**src/rtl/serial_adder.sv**
```systemverilog
// Bit-serial adder: one full-adder cell, LSB first, carry registered between cycles.
// Optional macro SERIAL_ADDER_OVF_EN adds a registered signed-overflow output ovf.
module serial_adder #(
    parameter int unsigned WIDTH = 8
) (
    input  logic             clk,
    input  logic             rst,
    input  logic             start,
    input  logic [WIDTH-1:0] a,
    input  logic [WIDTH-1:0] b,
    input  logic             cin,
    output logic             busy,
    output logic             done,
    output logic [WIDTH-1:0] sum,
`ifdef SERIAL_ADDER_OVF_EN
    output logic             ovf,
`endif
    output logic             cout
);

    localparam int unsigned CntW = (WIDTH > 1) ? $clog2(WIDTH) : 1;
    localparam logic [CntW-1:0] LastCnt = CntW'(WIDTH - 1);

    typedef enum logic [1:0] {StIdle, StRun, StDone} state_e;

    state_e           state_q, state_d;
    logic [WIDTH-1:0] a_sh_q, a_sh_d;
    logic [WIDTH-1:0] b_sh_q, b_sh_d;
    logic [WIDTH-1:0] res_sh_q, res_sh_d;
    logic [WIDTH-1:0] sum_q, sum_d;
    logic [CntW-1:0]  cnt_q, cnt_d;
    logic             carry_q, carry_d;
    logic             cout_q, cout_d;
    logic             ovf_q, ovf_d;
    logic             fa_s, fa_c;

    // Full-adder cell fed from the shift-register LSBs and the stored carry.
    always_comb begin
        fa_s = a_sh_q[0] ^ b_sh_q[0] ^ carry_q;
        fa_c = (a_sh_q[0] & b_sh_q[0]) | (a_sh_q[0] & carry_q) | (b_sh_q[0] & carry_q);
    end

    always_comb begin
        state_d  = state_q;
        a_sh_d   = a_sh_q;
        b_sh_d   = b_sh_q;
        res_sh_d = res_sh_q;
        sum_d    = sum_q;
        cnt_d    = cnt_q;
        carry_d  = carry_q;
        cout_d   = cout_q;
        ovf_d    = ovf_q;
        case (state_q)
            StIdle: begin
                if (start) begin
                    a_sh_d  = a;
                    b_sh_d  = b;
                    carry_d = cin;
                    cnt_d   = '0;
                    state_d = StRun;
                end
            end
            StRun: begin
                a_sh_d   = a_sh_q >> 1;
                b_sh_d   = b_sh_q >> 1;
                res_sh_d = {fa_s, res_sh_q[WIDTH-1:1]};
                carry_d  = fa_c;
                cnt_d    = cnt_q + 1'b1;
                if (cnt_q == LastCnt) begin
                    sum_d   = res_sh_d;
                    cout_d  = fa_c;
                    // Carry into the MSB is the stored carry at the final step.
                    ovf_d   = carry_q ^ fa_c;
                    cnt_d   = '0;
                    state_d = StDone;
                end
            end
            StDone:  state_d = StIdle;
            default: state_d = StIdle;
        endcase
    end

    always_ff @(posedge clk or posedge rst) begin
        if (rst) begin
            state_q  <= StIdle;
            a_sh_q   <= '0;
            b_sh_q   <= '0;
            res_sh_q <= '0;
            sum_q    <= '0;
            cnt_q    <= '0;
            carry_q  <= 1'b0;
            cout_q   <= 1'b0;
            ovf_q    <= 1'b0;
        end else begin
            state_q  <= state_d;
            a_sh_q   <= a_sh_d;
            b_sh_q   <= b_sh_d;
            res_sh_q <= res_sh_d;
            sum_q    <= sum_d;
            cnt_q    <= cnt_d;
            carry_q  <= carry_d;
            cout_q   <= cout_d;
            ovf_q    <= ovf_d;
        end
    end

    assign busy = (state_q == StRun);
    assign done = (state_q == StDone);
    assign sum  = sum_q;
    assign cout = cout_q;
`ifdef SERIAL_ADDER_OVF_EN
    assign ovf  = ovf_q;
`else
    logic unused_ovf;
    assign unused_ovf = ovf_q;
`endif

endmodule

```
**config.mk**
```make
export PLATFORM = asap7
export DESIGN_NAME = serial_adder
export DESIGN_NICKNAME = d
export VERILOG_FILES = /design/src/rtl/serial_adder.sv
export SDC_FILE = /design/constraint.sdc
export NUM_CORES = 1
export LEC_CHECK = 0
export BUFFER_PORTS_ARGS = -buffer_cell BUFx4_ASAP7_75t_R
export CORE_ASPECT_RATIO = 0.5
export CORE_MARGIN = 1.2
export CORE_UTILIZATION = 61
export CORNER = TC
export DETAILED_ROUTE_END_ITERATION = 10
export PLACE_DENSITY = 0.91
export SLEW_MARGIN = 20
export SYNTH_ARGS = -nofsm -noshare
export SYNTH_HDL_FRONTEND = slang
export SYNTH_SLANG_ARGS = --single-unit
```
**constraint.sdc**
```tcl
# times in ps, capacitances in fF
create_clock -name clk -period 596 [get_ports clk]
set_clock_uncertainty 10 [all_clocks]
set_input_delay 29.8 -clock clk [delete_from_list [all_inputs] [get_ports clk]]
set_output_delay 29.8 -clock clk [all_outputs]
set_load 5 [all_outputs]
```
* Yosys cells after proc, flatten, opt, wreduce, memory -nomap -nowiden *
Index checks and enable logic that the tools add are counted.
Widths: inputs -> output; s select.

operators by class
  multiply operators = 0
  eq/ne operators = 5
  $lt $le $gt $ge = 0
  mux-type cells = 12
  add/subtract/negate cells = 1
  div/mod/pow operators = 0
  reduce and logical (&&, ||, !) cells = 5
  bitwise logic cells = 7
  shifts and indexed selects = 0

operator list
  cell                 number
  $pmux 8 s2           2
  $mux 8               2
  $mux 3               2
  $pmux 3 s2           1
  $reduce_and 2->1     3
  $mux 2               2
  $pmux 2 s2           1
  $add 3x1->3 const B  1
  $and 1x1->1          3
  $eq 3x3->1 const B   1
  $eq 2x1->1 const B   1
  $eq 2x2->1 const B   1
  $logic_not 2->1      1
  $ne 2x1->1 const B   1
  $ne 2x2->1 const B   1
  $or 1x1->1           2
  $pmux 1 s2           1
  $reduce_bool 2->1    1
  $xor 1x1->1          2
  $mux 1               1

storage, ports and cells
  memory bits (writable) = 0
  word-level logic and storage cells = 38
  memories kept = 0
  latch bits = 0
  register bits = 39
  ROM bits = 0
  input bits = 20

* Logic depth before layout (Yosys ltp) *
Gate-level depths: netlist of run 1.

  depth in word-level cells = 4
  gate-level depth with buffers = 6
  depth with buffers taken out = 5

* Least setup slack after synthesis of run 1 *
OpenSTA, ideal clock, no wires.

  kind = register -> register
  start point = register state_q[0]
  end point = register a_sh_q[6]
  clock period less this slack = 239.7 ps
  required time = 560.1 ps
  slack = 356.3 ps
  stages on the path, launching flop included = 6
  arrival = 203.8 ps
  path through = DFFASRHQNx1 > BUFx3 > BUFx3 > OR3x1 > OA211x2 > AOI21x1

between the ends
  cells in the longest elaborated chain, start to end = 3

RTL lines
  element                                                    RTL line  RTL
  from (decl)                                                26        state_e state_q, state_d;
  from (signal assigned)                                     85        state_q <= StIdle;
  from (signal assigned)                                     95        state_q <= state_d;
  $eq 2x1->1 or $logic_not 2->1 (tied branches)              53        case (state_q)
  $reduce_bool 2->1 (no line) or $ne 2x2->1 (tied branches)  --
  $reduce_and 2->1 (no line)                                 --
  to (signal assigned)                                       96        a_sh_q <= a_sh_d;
  to (decl)                                                  27        logic [WIDTH-1:0] a_sh_q, a_sh_d;

Several ways; a longest one is shown, not always the timed one.
A chain may end at the register's enable or synchronous reset.

* Worst setup path in the final report of run 1 *
  start point = register state_q[0]
  end point = output busy

between the ends
  cells in the longest elaborated chain, start to end = 1

RTL lines
  element     RTL line  RTL
  $eq 2x1->1  107       assign busy = (state_q == StRun);
  to (decl)   12        output logic busy,

No other way between the ends.

==> results.md, run 1 <==
* Clk sink count at 38
* Netlist Area Pre-Place at 27.62 um2
* Syn Inst Count at 185
* WL per Instance at 1.560 um
* Comb power frac at 49.7%
* Die height at 7.158 um
* DRT Pass-1 Iters at 2
* CTS Hold Buffers Added at 0
* Placer Congestion at 0.5516
* TritonCTS clock tree: built
* Lkg Pwr at 0.02077 uW
* Pwr Total at 400.5 uW
* Flip-flop and latch count after synthesis at 38
* DIE AREA at 85.29 um2
* DRT antenna net count at 0
* CTS root buf: BUFx2
* Commonest cells post-synth: 38 x DFFASRHQNx1, 31 x INVx1, 22 x AOI21x1
* Row cnt at 17
* Io pins at 31
* Sw power at 162.8 uW
* Post-DP HPWL at 320 um
* Required @ worst endpoint at 556 ps
* FF-to-FF End: b_sh_q[5]
* Fin crit period at 442.3 ps
* Startpoint Class: flop
* Critical path origin: state_q[0]
* Post-Syn Area per Cell at 0.1493 um2
* Most common cell in the netlist: DFFASRHQNx1
* FMAX at 2261 MHz
* Nets at 270
* CTS clk-pin slew, worst paths at 39 ps
* DRC Markers at 0
* Sw frac at 40.65%
* Pwr dens at 12190 nW/um2
* DR vias/cell at 6.496
* Initial core utilization at 63.66%
* Worst Max-Slew Pin Slew at 172.1 ps
* Slew headroom at 46.23%
* Post-route cell area at 32.86 um2
* Post-route clock period utilization at 74.20%
* Prevailing post-synth register cell: DFFASRHQNx1
* Placed inst area at 32.25 um2
* CP endpoint kind: output pin
* CP Class: flop to output pin
* Post-layout util at 75.76%
* H-tree levels at 2
* Setup_tns at 0 ps
* R2r worst-path depth at 5
* Unrepaired setup endpoints after global routing: no
* WP data arrival at 402 ps
* Clock power frac at 9.5%
* CTS buffer count at 5
* CP Capture Point: busy
* Drt initial violations at 74
* Vias in the first global route at 1778
* N_diodes at 0
* Resize count post-CTS at 0
* Reg2Reg Setup Slack at 204 ps
* Core area at 43.38 um2
* Largest net degree at the start of global routing at 39
* Seq pwr share at 40.8%
* Setup violations, final at 0
* Max-cap violation count at 0
* Max Transition Viols Final at 0
* Async SR Flop Fraction at 100.0%
* GRT overflow at 0
* Via count at 1845
* CP Max Fanout at 21
* Status: complete, no violations
* Share of layout cells above drive strength 1 at 29.20%
* HP Class: input pin to asynchronous set/reset pin
* Number of port buffers at 30
* GRT Resource Usage Total at 7.113%
* Synth area leaders: DFFASRHQNx1 52%, AOI21x1 9.3%, OA211x2 6.3%
* Sequential fraction of the synthesis area at 52.16%
* Clock latency on the worst-skew pair at 54 ps
* Area leader, netlist: DFFASRHQNx1
* RR Startpoint: state_q[0]
* Post CTS Setup Buffer Count at 0
* Final WL at 443 um
* Cell variety after synth at 22
* Hold Fails Final Rpt at 0
* Worst vdd ir at 4357 uV
* Area growth syn-to-layout at 19.01%
* Max clock buf depth at 2
* Die width at 11.92 um
* First-pass GRT wire length at 788 um
* Internal power at 237.7 uW
* Synth top area share at 52.16%
* Ys Warns at 1
[placed cells by master, fill, tap and decap left out, drive strengths merged, types with 5 or more instances in the layout]
master     count
AND3           9
AOI21         22
BUF           36
DFFASRHQN     38
INV           36
NAND2         11
OA21          14
OA211         15
OAI21          5
OR3           14
TIEHI         38
[metal layers]
metal	vias up	wire length, um	global-route usage [%]
M1	699	-	-
M2	1008	171	17.08
M3	118	200	12.81
M4	20	55	3.019
M5	0	16	2.197
M6	0	0	0
M7	-	0	0
[power by group through the flow]
stage | sequential (uW) | clock [uW] | combinational [uW]
CTS | 163 | 38.4 | 200
finish | 163 | 38.1 | 199
global route | 166 | 41.2 | 211
global placement | 165 | 0 | 196
detailed placement | 166 | 0 | 199
floorplan | 155 | 0 | 185
[registers in the layout, summed over array words and instances, names as in the netlist]
name	cells
sum	8
b_sh_q	8
res_sh_q	7
cout	1
cnt_q	3
state_q	2
a_sh_q	8
carry_q	1
[area by class of cell]
cell class	count	area, um2
Inverter	33	1.487
Timing Repair Buffer	31	3.149
Sequential cell	38	14.41
Multi-Input combinational cell	102	10.56
Tap cell	34	0.9914
Fill cell	222	10.51
Tie cell	38	1.662
Clock buffer	5	0.3645
Clock inverter	3	0.2479
[how the worst min path moves through the flow]
| stage | startpoint | end | slack [ps] | cells after the start |
|---|---|---|---|---|
| floorplan | a[3] | a_sh_q[3] | 42 | 3 |
| global placement | a_sh_q[5] | a_sh_q[5] | 47 | 1 |
| detailed placement | a_sh_q[1] | a_sh_q[1] | 48 | 1 |
| CTS | a[3] | a_sh_q[3] | 3 | 4 |
| global route | a[3] | a_sh_q[3] | 0.3 | 4 |
| finish | rst | sum[6] | 2 | 3 |
[logic make-up (layout without fill, tap and decap cells)]
group | Yosys count | count (layout) | share of synthesized area (%)
AOI/OAI and AO/OA | 60 | 60 | 24.18
buffers and inverters | 44 | 72 | 9.451
and+or+nand+nor | 41 | 41 | 13.31
DFF | 38 | 38 | 52.16
adders and majority gates | 1 | 1 | 0.7392
other | 1 | 38 | 0.1584
[per-stage QoR]
| step | setup slack (ps) | cells | hold slack (ps) |
|---|---|---|---|
| 6_report | 153.7 | 284 | 2.164 |
| 5_1_grt | 137.0 | 284 | 0.3427 |
| 4_1_cts | 156.4 | 284 | 2.589 |
| 3_5_place_dp | 215.0 | 276 | 47.78 |
| 3_3_place_gp | 221.9 | 276 | 46.87 |
| 2_1_floorplan | 356.3 | 222 | 42.13 |
[critical path, stage by stage, from the launching register on]
cell         delay (ps)
DFFASRHQNx1         132
INVx3                40
NAND2x1              71
INVx2                51
BUFx4                50
(Power assumes the default switching activity.)
==> run 2: changes to the inputs <==
- CORE_UTILIZATION: 61 -> 57
- PLACE_DENSITY: 0.91 -> 0.87
- clock period: 596 -> 420 ps (I/O delays scaled with it)
==> run 2 against run 1 <==
  * Final area rose by 4.5%
  * Utilization up 0.80 points
  * First-iteration DRC count grew 9.5%
  * Highest routed layer unchanged
==> results.md, run 2 (synthesized netlist as in run 1, its figures left out) <==
* Status: complete, no violations
* Slowest CP cell: DFFASRHQNx1
* Startpoint Class: flop
* Post-layout util at 76.57%
* Io pins at 31
* Place WS at 118.8 ps
* Slowest stage delay, CP at 67 ps
* H-tree levels at 2
* Max Transition Viols Final at 0
* Share of layout cells above drive strength 1 at 33.71%
* Max-cap violation count at 0
* Drt initial violations at 81
* Commonest non-fill, non-tap cells in the layout: 38 x DFFASRHQNx1, 38 x TIEHIx1, 31 x INVx1
* WP data arrival at 318 ps
* DRT Pass-1 Iters at 2
* Internal power at 356.5 uW
* Die height at 7.322 um
* DR vias/cell at 6.449
* Worst Max-Slew Pin Slew at 194.0 ps
* GRT overflow at 0
* CTS clk-pin slew, worst paths at 35 ps
* Lkg Pwr at 0.02248 uW
* Unrepaired setup endpoints after global routing: no
* GRT Resource Usage Total at 7.403%
* Setup ws final at 71.41 ps
* Pwr dens at 17150 nW/um2
* TritonCTS clock tree: built
* Comb power frac at 50.4%
* DRC Markers at 0
* Placed cell count at 278
* Setup violations, final at 0
* First-pass GRT wire length at 846 um
* Hold Fails Final Rpt at 0
* CTS buffer count at 5
* Sw power at 232.5 uW
* CP Class: flop to output pin
* Number of port buffers at 30
* Nets at 287
* CP Max Fanout at 16
* Post-DP HPWL at 357 um
* Initial core utilization at 61.55%
* Setup_tns at 0 ps
* HP Class: input pin to asynchronous set/reset pin
* DRT antenna net count at 0
* Placer Congestion at 0.5139
* Resize count post-CTS at 0
* FMAX at 2869 MHz
* Post-route clock period utilization at 83.00%
* Slew headroom at 39.38%
* CTS root buf: BUFx2
* Area growth syn-to-layout at 24.39%
* Via count at 1941
* Vias in the first global route at 1788
* WL per Instance at 1.654 um
* Max clock buf depth at 2
* Worst vdd ir at 7012 uV
* CP endpoint kind: output pin
* Sw frac at 39.47%
* Core area at 44.86 um2
* N_diodes at 0
* Clock power frac at 11.4%
* Fin crit period at 348.6 ps
* Reg2Reg Setup Slack at 114 ps
* Clock latency on the worst-skew pair at 54 ps
* Register area at 14.41 um2
* Required @ worst endpoint at 389 ps
* Final Instance Count excl. Fillers at 301
* Number of fillers in the final layout at 224
* Area of the multi-input gates at 10.56 um2
* Worst-path cell chain: BUFx3, NAND2x1, INVx2, BUFx4
* Seq pwr share at 38.2%
* DIE AREA at 89.64 um2
* Row cnt at 17
* Largest net degree at the start of global routing at 24
* Hold slack final at 5.956 ps
* Clk sink count at 38
* Die width at 12.24 um
* Final WL at 498 um
run 2: changes by cell type in the layout (fill, tap and decap cells not counted), sizes merged:
cell	delta
BUF	+19
INV	-2
run 2: repair_timing:
item | 4_1_cts | 5_1_grt
endpoints found under the hold margin | 15 | 0
setup buffers | 0 | 0
hold buffers | 15 | 0
run 2: area by class of cell:
cell class / count / area share, %
sequential: 38 / 41.94
clock inverter: 1 / 0.2547
tap: 34 / 2.886
timing repair buffer: 48 / 12.86
multi-input combinational: 102 / 30.73
clock buffer: 7 / 2.165
tie: 38 / 4.839
inverter: 33 / 4.329
run 2: path summary, 6_finish.rpt:
check                           cells past startpoint       start   endpoint
worst max-delay path                                4  state_q[1]       busy
worst min-delay path                                2         rst     sum[1]
worst max register to register                      5  state_q[1]  b_sh_q[4]
worst min register to register                      1   a_sh_q[4]  a_sh_q[4]
max in group asynchronous                           3         rst  b_sh_q[3]
min in group clk                                    4       start  a_sh_q[7]
run 2: metrics by stage:
| stage | area, um2 | power (uW) |
|---|---|---|
| floorplan | 29.23 | 483.3 |
| global placement | 32.43 | 515.6 |
| detailed placement | 32.43 | 523.3 |
| CTS | 34.35 | 589.3 |
| global route | 34.35 | 610.9 |
| finish | 34.35 | 589.0 |
run 2: layer usage:
metal,global-route usage (%),wire (um),vias to the layer above,share of wire (%)
M1,-,-,733,-
M2,16.46,172,1046,35
M3,14.87,248,138,50
M4,3.100,64,24,13
M5,1.740,12,0,2.4
M6,0,0,0,0
M7,0,0,-,0
run 2: power by group through the flow:
stage	clock, uW	sequential, uW	combinational, uW
after floorplan	0	220	263
after global placement	0	227	289
after detailed placement	0	229	295
after CTS	67.1	225	298
after global routing	70.2	228	312
final	67.1	225	297
run 2: worst max-delay path: cells and delay by family, from the launching register on:
kind                   cells  cell delay, ps
flip-flops                 1              67
buffers and inverters      3             133
AND/OR/NAND/NOR            1              60
==> run 3: changes to the inputs <==
- CORE_UTILIZATION: 57 -> 51
- PLACE_DENSITY: 0.87 -> 0.83
- clock period: 420 -> 318 ps (I/O delays scaled with it)
==> run 3 against run 2 <==
  * Sequential power increased by 31%
  * Largest power group unchanged
  * Non-clock buffer count increased by 7
  * Routed wire length decreased by 4.6%
  * Highest routed layer unchanged
  * Via count decreased by 1.3%
  * Register-to-register slack got worse by 54 ps
==> results.md, run 3 (synthesized netlist as in run 1, its figures left out) <==
* Lkg Pwr at 0.02334 uW
* Max-cap violation count at 0
* Sw power at 305.4 uW
* Comb power frac at 51.6%
* Internal power at 486.6 uW
* N_diodes at 0
* Placer Congestion at 0.5000
* RR Startpoint: state_q[1]
* CTS clk-pin slew, worst paths at 34 ps
* HP Class: input pin to flop
* CP Max Fanout at 16
* R2r worst-path depth at 6
* DRT Pass-1 Iters at 3
* Clock power frac at 11.1%
* Worst Max-Slew Pin Slew at 114.5 ps
* DRC Markers at 0
* DR vias/cell at 6.177
* Max Transition Viols Final at 0
* CTS buffer count at 5
* Setup_tns at 0 ps
* Core area at 50.13 um2
* Clock latency on the worst-skew pair at 53 ps
* Post CTS Setup Buffer Count at 0
* Slew headroom at 64.23%
* Placed cell count at 283
* DRT antenna net count at 0
* First-pass GRT wire length at 817 um
* Area growth syn-to-layout at 26.77%
* Number of port buffers at 30
* Sw frac at 38.56%
* FMAX at 3584 MHz
* Nets at 294
* Pwr dens at 22630 nW/um2
* Seq pwr share at 37.3%
* Commonest non-fill, non-tap cells in the layout: 38 x DFFASRHQNx1, 38 x TIEHIx1, 31 x INVx1
* Largest net degree at the start of global routing at 39
* Max clock buf depth at 2
* Fin crit period at 279.0 ps
* GRT overflow at 0
* Startpoint Class: flop
* Post-route clock period utilization at 87.75%
* WL per Instance at 1.532 um
* CP endpoint kind: output pin
* Required @ worst endpoint at 292 ps
* Row cnt at 18
* Hold path cells at 4
* Clk sink count at 38
* Die width at 12.81 um
* Die height at 7.603 um
* Status: complete, no violations
* HP Start: start
* H-tree levels at 2
* Final Instance Count excl. Fillers at 310
* TritonCTS clock tree: built
* FF-to-FF End: b_sh_q[0]
* Initial core utilization at 55.09%
* Via count at 1915
* Register area at 14.41 um2
* GRT Resource Usage Total at 6.466%
* Drt initial violations at 34
* Unrepaired setup endpoints after global routing: no
* CTS root buf: BUFx2
* Setup violations, final at 0
* Io pins at 31
* Vias in the first global route at 1813
* Share of layout cells above drive strength 1 at 35.40%
* DIE AREA at 97.36 um2
* CP Class: flop to output pin
* Final WL at 475 um
* Hold EP: a_sh_q[7]
* Worst vdd ir at 9490 uV
* Post-DP HPWL at 325.3 um
* Number of fillers in the final layout at 268
* Area of the multi-input gates at 10.56 um2
* Hold Fails Final Rpt at 0
* WP data arrival at 253 ps
* Reg2Reg Setup Slack at 60 ps
-- run 3: cell count changes in the layout (fill, tap and decap cells not counted), sizes merged --
cell  change
BUF       +8
INV       -1
-- run 3: layer usage --
metal	up-vias	wire length, um	GRT usage (%)
M1	747	-	-
M2	1040	182	14.68
M3	106	222	12.12
M4	22	48	2.239
M5	0	22	2.818
M6	0	0	0
M7	-	0	0
-- run 3: worst max-delay path, stage by stage, from the launching register on --
cell and delay [ps]:
DFFASRHQNx1 68, BUFx3 33, NAND2x1 22, INVx2 27, BUFx4 43
-- run 3: cell type report --
cell class / count / share of cell area (%)
multi-input combinational: 102 / 30.15
sequential: 38 / 41.15
tap: 36 / 2.999
inverter: 33 / 4.248
timing repair buffer: 55 / 14.37
tie: 38 / 4.748
clock buffer: 8 / 2.332
-- run 3: per-stage QoR --
step	utilization [%]	hold WS (ps)	area [um2]	setup slack, ps	total power (uW)
6_report	69.84	6.205	35.01	38.96	792.1
5_1_grt	69.84	2.869	35.01	30.09	824.3
4_1_cts	69.84	4.714	35.01	40.03	795.3
3_5_place_dp	65.45	47.05	32.81	69.71	696.5
3_3_place_gp	65.45	46.79	32.81	74.17	689.2
2_1_floorplan	-	28.23	29.23	78.28	638.3
-- run 3: worst max-delay path by stage --
stage	endpoint	slack, ps	cells past startpoint	startpoint
floorplan	a_sh_q[6]	78	5	state_q[0]
CTS	busy	40	4	state_q[0]
finish	busy	39	4	state_q[1]
global route	busy	30	4	state_q[1]
global placement	sum[2]	74	3	cnt_q[0]
detailed placement	sum[4]	70	3	cnt_q[0]
-- run 3: power groups by stage --
stage               registers [uW]  clock network (uW)  logic (uW)
floorplan                      291                   0         347
global placement               299                   0         391
detailed placement             301                   0         396
CTS                            295                88.8         411
global route                   299                93.0         432
finish                         295                88.0         409
-- run 3: timing repair --
action / in CTS / in global routing
hold buffers: 19 / 0
hold endpoints to repair: 53 / 0
resized for setup: 0 / 0
endpoints found under the setup margin: 0 / 0
